==> config.mk <==
export PLATFORM = asap7
export DESIGN_NAME = contador_seq
export DESIGN_NICKNAME = d
export VERILOG_FILES = /design/src/rtl/contador_pkg.sv /design/src/rtl/rr_arb2.sv /design/src/rtl/contador_seq.sv
export SDC_FILE = /design/constraint.sdc
export NUM_CORES = 1
export LEC_CHECK = 0
export BUFFER_PORTS_ARGS = -buffer_cell BUFx4_ASAP7_75t_R
export CAP_MARGIN = 20
export CORE_MARGIN = 0.5
export CORE_UTILIZATION = 50
export CORNER = BC
export CTS_CLUSTER_DIAMETER = 8
export DETAILED_ROUTE_END_ITERATION = 16
export GPL_ROUTABILITY_DRIVEN = 0
export PLACE_DENSITY = 0.87
export SYNTH_ARGS = -nofsm -noshare
export SYNTH_HDL_FRONTEND = slang
export SYNTH_SLANG_ARGS = --single-unit
export TNS_END_PERCENT = 20
==> constraint.sdc <==
# times in ps, capacitances in fF
create_clock -name clk -period 150 [get_ports clk]
set_input_delay 15 -clock clk [delete_from_list [all_inputs] [get_ports clk]]
set_output_delay 15 -clock clk [all_outputs]
set_load 2 [all_outputs]
==> src/rtl/contador_pkg.sv <==
// contador_pkg: shared FSM state encoding and step-direction constants for contador_seq
package contador_pkg;
    typedef enum logic [2:0] {IDLE, EVAL, STEP_HI, STEP_LO, FIN, FAIL} state_t;
    localparam logic DIR_UP = 1'b1;
    localparam logic DIR_DOWN = 1'b0;
endpackage

==> src/rtl/rr_arb2.sv <==
// rr_arb2: two-way round-robin selector producing a one-hot grant
// req[1:0] in: requests; ptr in: requester favoured on contention; gnt[1:0] out: one-hot grant (0 when idle)
module rr_arb2 (
    input  logic [1:0] req,
    input  logic       ptr,
    output logic [1:0] gnt
);
    always_comb gnt = (req == 2'b11) ? (ptr ? 2'b10 : 2'b01) : req;
endmodule

==> src/rtl/contador_seq.sv <==
// contador_seq: steps an external up/down counter toward a per-requester target and acknowledges the requester
// in: clk, rst (async, high), req[1:0], tgt0/tgt1 (targets), cuenta (counter value), full, empty
// out: nxt (step strobe), dir (1 = up), gnt[1:0] (one-hot grant), ack[1:0] (done pulse), err (unreachable), busy
module contador_seq
    import contador_pkg::*;
#(
    parameter int W = 2
) (
    input  logic         clk,
    input  logic         rst,
    input  logic [1:0]   req,
    input  logic [W-1:0] tgt0,
    input  logic [W-1:0] tgt1,
    input  logic [W-1:0] cuenta,
    input  logic         full,
    input  logic         empty,
    output logic         nxt,
    output logic         dir,
    output logic [1:0]   gnt,
    output logic [1:0]   ack,
    output logic         err,
    output logic         busy
);
    state_t state_q, state_d;
    logic [W-1:0] tgt_q, tgt_d;
    logic ptr_q, ptr_d, nxt_q, nxt_d, dir_q, dir_d, err_q, err_d, busy_q, busy_d;
    logic [1:0] gnt_q, gnt_d, ack_q, ack_d, arb_gnt;

    rr_arb2 u_arb (.req(req), .ptr(ptr_q), .gnt(arb_gnt));

    // Outputs are decoded from the next state so they line up with the state they describe.
    always_comb begin
        state_d = state_q;
        tgt_d = tgt_q;
        ptr_d = ptr_q;
        dir_d = dir_q;
        gnt_d = gnt_q;
        case (state_q)
            IDLE: if (|req) begin
                state_d = EVAL;
                gnt_d = arb_gnt;
                tgt_d = arb_gnt[1] ? tgt1 : tgt0;
            end
            EVAL: if (tgt_q > cuenta) begin
                dir_d = DIR_UP;
                state_d = full ? FAIL : STEP_HI;
            end else if (tgt_q < cuenta) begin
                dir_d = DIR_DOWN;
                state_d = empty ? FAIL : STEP_HI;
            end else begin
                state_d = FIN;
            end
            STEP_HI: state_d = STEP_LO;
            STEP_LO: state_d = EVAL;
            FIN, FAIL: begin
                state_d = IDLE;
                gnt_d = 2'b00;
                // hand priority to whichever requester was not just served
                ptr_d = ~gnt_q[1];
            end
            default: state_d = IDLE;
        endcase
        nxt_d = state_d == STEP_HI;
        ack_d = (state_d == FIN || state_d == FAIL) ? gnt_d : 2'b00;
        err_d = state_d == FAIL;
        busy_d = state_d != IDLE;
    end

    always_ff @(posedge clk or posedge rst)
        if (rst) begin
            state_q <= IDLE;
            tgt_q <= '0;
            ptr_q <= 1'b0;
            nxt_q <= 1'b0;
            dir_q <= DIR_DOWN;
            gnt_q <= 2'b00;
            ack_q <= 2'b00;
            err_q <= 1'b0;
            busy_q <= 1'b0;
        end else begin
            state_q <= state_d;
            tgt_q <= tgt_d;
            ptr_q <= ptr_d;
            nxt_q <= nxt_d;
            dir_q <= dir_d;
            gnt_q <= gnt_d;
            ack_q <= ack_d;
            err_q <= err_d;
            busy_q <= busy_d;
        end

    assign nxt = nxt_q;
    assign dir = dir_q;
    assign gnt = gnt_q;
    assign ack = ack_q;
    assign err = err_q;
    assign busy = busy_q;
endmodule

**Word-level counts from Yosys, hierarchy flattened**

Index checks and enable logic that the tools add are counted.
Widths: inputs -> output; s select.

- Add/sub/neg operators: 0
- Multiply operators: 0
- Divide/modulo/power cells: 0
- $lt $le $gt $ge: 2
- Equality and inequality tests: 9
- Shift operators: 0
- Multiplexer cells: 14
- Bitwise operators: 1
- Reduce and logical (&&, ||, !) cells: 8

Operators with widths:

| operator | count |
|---|---|
| $mux 3 | 5 |
| $eq 3x3->1 const B | 4 |
| $pmux 3 s4 | 1 |
| $mux 2 | 5 |
| $eq 3x2->1 const B | 3 |
| $pmux 2 s2 | 1 |
| $reduce_and 2->1 | 2 |
| $reduce_or 2->1 | 2 |
| $eq 3x1->1 const B | 1 |
| $logic_not 3->1 | 1 |
| $reduce_bool 3->1 | 1 |
| $eq 2x2->1 const B | 1 |
| $gt 2x2->1 | 1 |
| $lt 2x2->1 | 1 |
| $mux 1 | 2 |
| $reduce_bool 2->1 | 1 |
| $logic_or 1x1->1 | 1 |
| $not 1->1 | 1 |

- Bits in registers: 14
- Bits in latches: 0
- Bits in writable memories: 0
- Memory bits (read-only): 0
- Bits of input ports: 12
- Output and inout port bits: 8
- Logic and storage cells: 43
- Memories: 0

**Logic depth before layout (Yosys ltp)**

- Depth after elaboration: 7
- Depth in mapped cells: 5
- Depth with buffers taken out: 4

**By module**

Synthesis repeated with hierarchy kept, for this count alone.

- Cell total of the unflattened synthesis: 83
- Area, all modules: 11.110 sq um

Modules (own cells, without submodules):

| module | instances | cells an instance | area an instance (sq um) | seq. area each (sq um) |
|---|---|---|---|---|
| contador_seq | 1 | 80 | 10.833 | 5.307 |
| rr_arb2 | 1 | 3 | 0.277 | 0.000 |

**Worst setup path after synthesis**

OpenSTA, ideal clock, no wires.

- Path kind: reg2reg
- From: reg tgt_q[0]
- To: reg ack_q[0] (netlist: ack[0])
- Data arrival time: 133.3 ps
- Required time: 135.1 ps
- Path slack: 1.8 ps
- Cell stages (with the launch flop): 5
- Buffers on the path: 0
- Clock period less this slack: 148.2 ps
- Path through: DFFASRHQNx1 -> OR2x6 -> MAJx2 -> OA22x2 -> AND4x2

- Longest elaborated chain between the ends: 7
- Elaborated cells between the ends (all ways): 9

RTL lines:

| item | RTL line | source |
|---|---|---|
| from (decl) | contador_seq.sv:25 | `logic [W-1:0] tgt_q, tgt_d;` |
| from (signal assigned) | contador_seq.sv:82 | `tgt_q <= tgt_d;` |
| $lt 2x2->1 | contador_seq.sv:47 | `end else if (tgt_q < cuenta) begin` |
| $mux 3 | contador_seq.sv:47 |  |
| $mux 3 * | contador_seq.sv:44 | `EVAL: if (tgt_q > cuenta) begin` |
| $pmux 3 s4 * | contador_seq.sv:38 | `case (state_q)` |
| $eq 3x3->1 | contador_seq.sv:64 | `ack_d = (state_d == FIN \|\| state_d == FAIL) ? gnt_d : 2'b00;` |
| $logic_or 1x1->1 * | contador_seq.sv:64 |  |
| $mux 2 * | contador_seq.sv:64 |  |
| via ack_d[0] | contador_seq.sv:27 | `logic [1:0] gnt_q, gnt_d, ack_q, ack_d, arb_gnt;` |
| to (signal assigned) | contador_seq.sv:87 | `ack_q <= ack_d;` |
| to (decl) | contador_seq.sv:27 |  |

The timed path passes the listed nets; every way through them passes the cells marked *.
A chain may end at the register's enable or synchronous reset.

**Worst setup path in the final report**

Ends and elaborated chain as after synthesis.

==> metrics.md <==
| Metric | Value |
|---|---|
| Minimum clock period | 152 ps |
| Post-DP Area | about 15 sq um |
| Synth Instances | roughly 80 |
| Row count | 17 |
| Critical path arrival | between 150 and 200 ps |
| CTS tree | built |
| Warnings from Yosys | 1 |
| Terminus of the critical flop-to-flop path | ack[0] |
| Final setup fails | 1 |
| Pre-Repair DR Iteration Count | 3 |
| Worst R2R Setup Slack | -2 ps |
| Aggregate routed wire length | approximately 190 um |
| Die Height | 5.73 um |
| Drt wl/cell | 1.23 um |
| Worst Path Max Fanout | 5 |
| Fraction of layout cells with a size suffix above 1 | approximately two fifths |
| CTS root buffer | BUFx2 |
| Area of the core | 21.3 sq um |
| Worst-skew pair later-pin latency | between 30 and 40 ps |
| N_diodes | 0 |
| Max incr delay on CP | between 50 and 60 ps |
| Cell area after synthesis | ~11 sq um |
| Clk sink count | 14 |
| GRT overflow | 0 |
| Failing checks | setup timing |
| Reg-to-Reg Start | tgt_q[0] |
| Port bufs | 19 |
| Fin crit share | 101% |
| Endpoint class of the critical path | flop |
| Worst Hold Class | in -> async |
| Die Footprint | roughly 33 sq um |
| Via count | between 800 and 900 |
| Final Total Pwr | 794 uW |
| M3 Use GR | between 10% and 20% |
| Iteration-0 DRC Markers | 16 |
| DRC viols | 0 |
| Worst setup SP type | flop |
| GRT busiest layer | M2 |
| Avg Vias per Cell | between 5 and 6 |
| Filler cells | 120 |
| Fmax | 6570 MHz |
| Synth area leader | DFFASRHQNx1 |
| FF/Latch Area | approximately 5.3 sq um |
| GRT Resource Usage Total | under 10% |
| M3 wire length | around 100 um |
| Netlist cell types | 24 |
| Skew final | 1.98 ps |
| Peak supply drop | between 0.015 and 0.02 V |
| RSZ-0062 raised after global routing | true |
| IO Count | 20 |
| Most frequent cells in the layout | 19 x INVx1, 19 x BUFx4, 14 x DFFASRHQNx1, 14 x TIEHIx1, 7 x AND2x2 |
| Starting density of the core | between 50% and 60% |
| Data required time of the worst path | 168 ps |
| Post_cts resized | 0 |
| Grt M2 use | 16.3% |
| Area Overhead vs Synth | 38.7% |
| Final Slew Violations | 0 |
| Mapped Avg Cell Area | ~0.14 sq um |
| GR M4 Demand/Resource | between 3 and 4% |
| Cell Pwr Density | about 51000 nW/um^2 |
| Hold buffers post-CTS | 0 |
| Outcome | finished with violations |
| Slew @ Worst Pin | ~85 ps |
| CP cell instances | OR2x6 > MAJx2 > OA22x2 > AND4x2 |
| CTS H-tree lvls | 1 |
| Worst hold slack | roughly 4.8 ps |
| Setup slack at placement | approximately 0.4 ps |
| First-pass GRT wire length | 327 um |
| Register area share after synthesis | 47.4% |
| Start point of the critical path | tgt_q[0] |
| Num CTS Buffers | 3 |
| WS Path Type | reg -> reg |
| Share of the synthesized area in the top cell type | roughly 47% |
| M2 WL | a little under 70 um |
| Yosys reg bits | 14 |
| Leakage dissipation | between 7 and 8 nW |
| Slowest-stage cell, CP | DFFASRHQNx1 |
| Multi-input logic area | slightly below 5 sq um |
| Die Wd | between 5 and 6 um |
| Rel. slew slack | around three quarters |
| Worst-case clock buffer depth | 2 |
| Setup TNS | -2.21 ps |
| Final hold vios | 0 |
| R2R depth | 4 |
| Number of global-route vias before repair | between 800 and 900 |
| Synth top area cells | DFFASRHQNx1 47%, INVx1 7.4%, AND2x2 5.5% |
| CP endpoint | ack[0] |
| Total of max-cap violations | 0 |
| M4 WL | around 13 um |
| Worst setup margin | -2.21 ps |
| Hpwl dp | around 160 um |
| Design area | around 16 sq um |
| Nets | between 100 and 150 |
| Antenna Violating Nets Remaining | 0 |
| FFs w/ async S/R, synth | 100% |
| Largest net degree at the start of global routing | 15 |
| Worst-path clk slew | ~19 ps |
| Ys flop type | DFFASRHQNx1 |
-- state kept, by name (all words and copies together) (netlist names) --
name	cells
ptr_q	1
busy	1
ack	2
nxt	1
state_q	3
tgt_q	2
dir	1
gnt	2
err	1
-- cell type report --
type | count | area share [%]
tie cells | 14 | 3.94
inverters | 19 | 5.35
clock buffers | 4 | 2.54
multi-input cells | 44 | 31.7
repair buffers | 25 | 15.9
well taps | 34 | 6.38
flip-flops and latches | 14 | 34.2
-- logic make-up after synthesis --
group           count (synthesis)  share of synthesized area, %
buf+inv                        20                          8.20
compound gates                 21                          23.2
other cells                     1                         0.391
flops                          14                          47.4
simple gates                   21                          18.5
fa+ha+maj                       2                          2.34
-- worst min path at each step --
stage	start	end	slack, ps	depth (start not counted)
2_1_floorplan	rst	ack[0]	19	1
3_3_place_gp	rst	nxt	41	2
3_5_place_dp	rst	err	41	2
4_1_cts	rst	ack[1]	6	2
5_1_grt	cuenta[1]	dir	6	3
6_report	rst	err	5	2
-- Yosys cell counts (2+ instances only) --
cell / count
INVx1: 19
OAI21x1: 4
OA31x2: 2
OA21x2: 5
AND2x2: 7
AND3x1: 3
DFFASRHQNx1: 14
MAJx2: 2
AO21x1: 3
NAND2x1: 5
NOR2x1: 2
-- per-stage QoR --
stage               utilization [%]  cells
floorplan                         -     92
global placement               70.2    148
CTS                            72.4    153
finish                         72.8    154
global route                   72.8    154
detailed placement             70.2    148
-- where the power goes --
group	switching (mW)	internal [mW]
Sequential	0.0464	0.215
Combinational	0.187	0.242
Clock	0.0465	0.0568
Total	0.280	0.514
-- repair_timing --
| action | 4_1_cts | 5_1_grt |
|---|---|---|
| setup buffers | 1 | 1 |
| pin swaps | 3 | 4 |
| setup endpoints to repair | 1 | 3 |
| cloned | 0 | 0 |
-- critical path: cells and delay by family (launching register included) --
kind                     cells  cell delay [ps]
adder cells (fa/ha/maj)      1               18
flip-flops                   1               51
AO/OA/AOI/OAI                1               22
AND/OR/NAND/NOR              2               47
-- per-layer routing --
| metal | part of all wire, % | vias up |
|---|---|---|
| M1 | - | 323 |
| M2 | 37 | 436 |
| M3 | 53 | 43 |
| M4 | 6.9 | 10 |
| M5 | 3.2 | 0 |
| M6 | 0 | 0 |
| M7 | 0 | - |
Note: power is estimated with default switching activity, not from simulation.
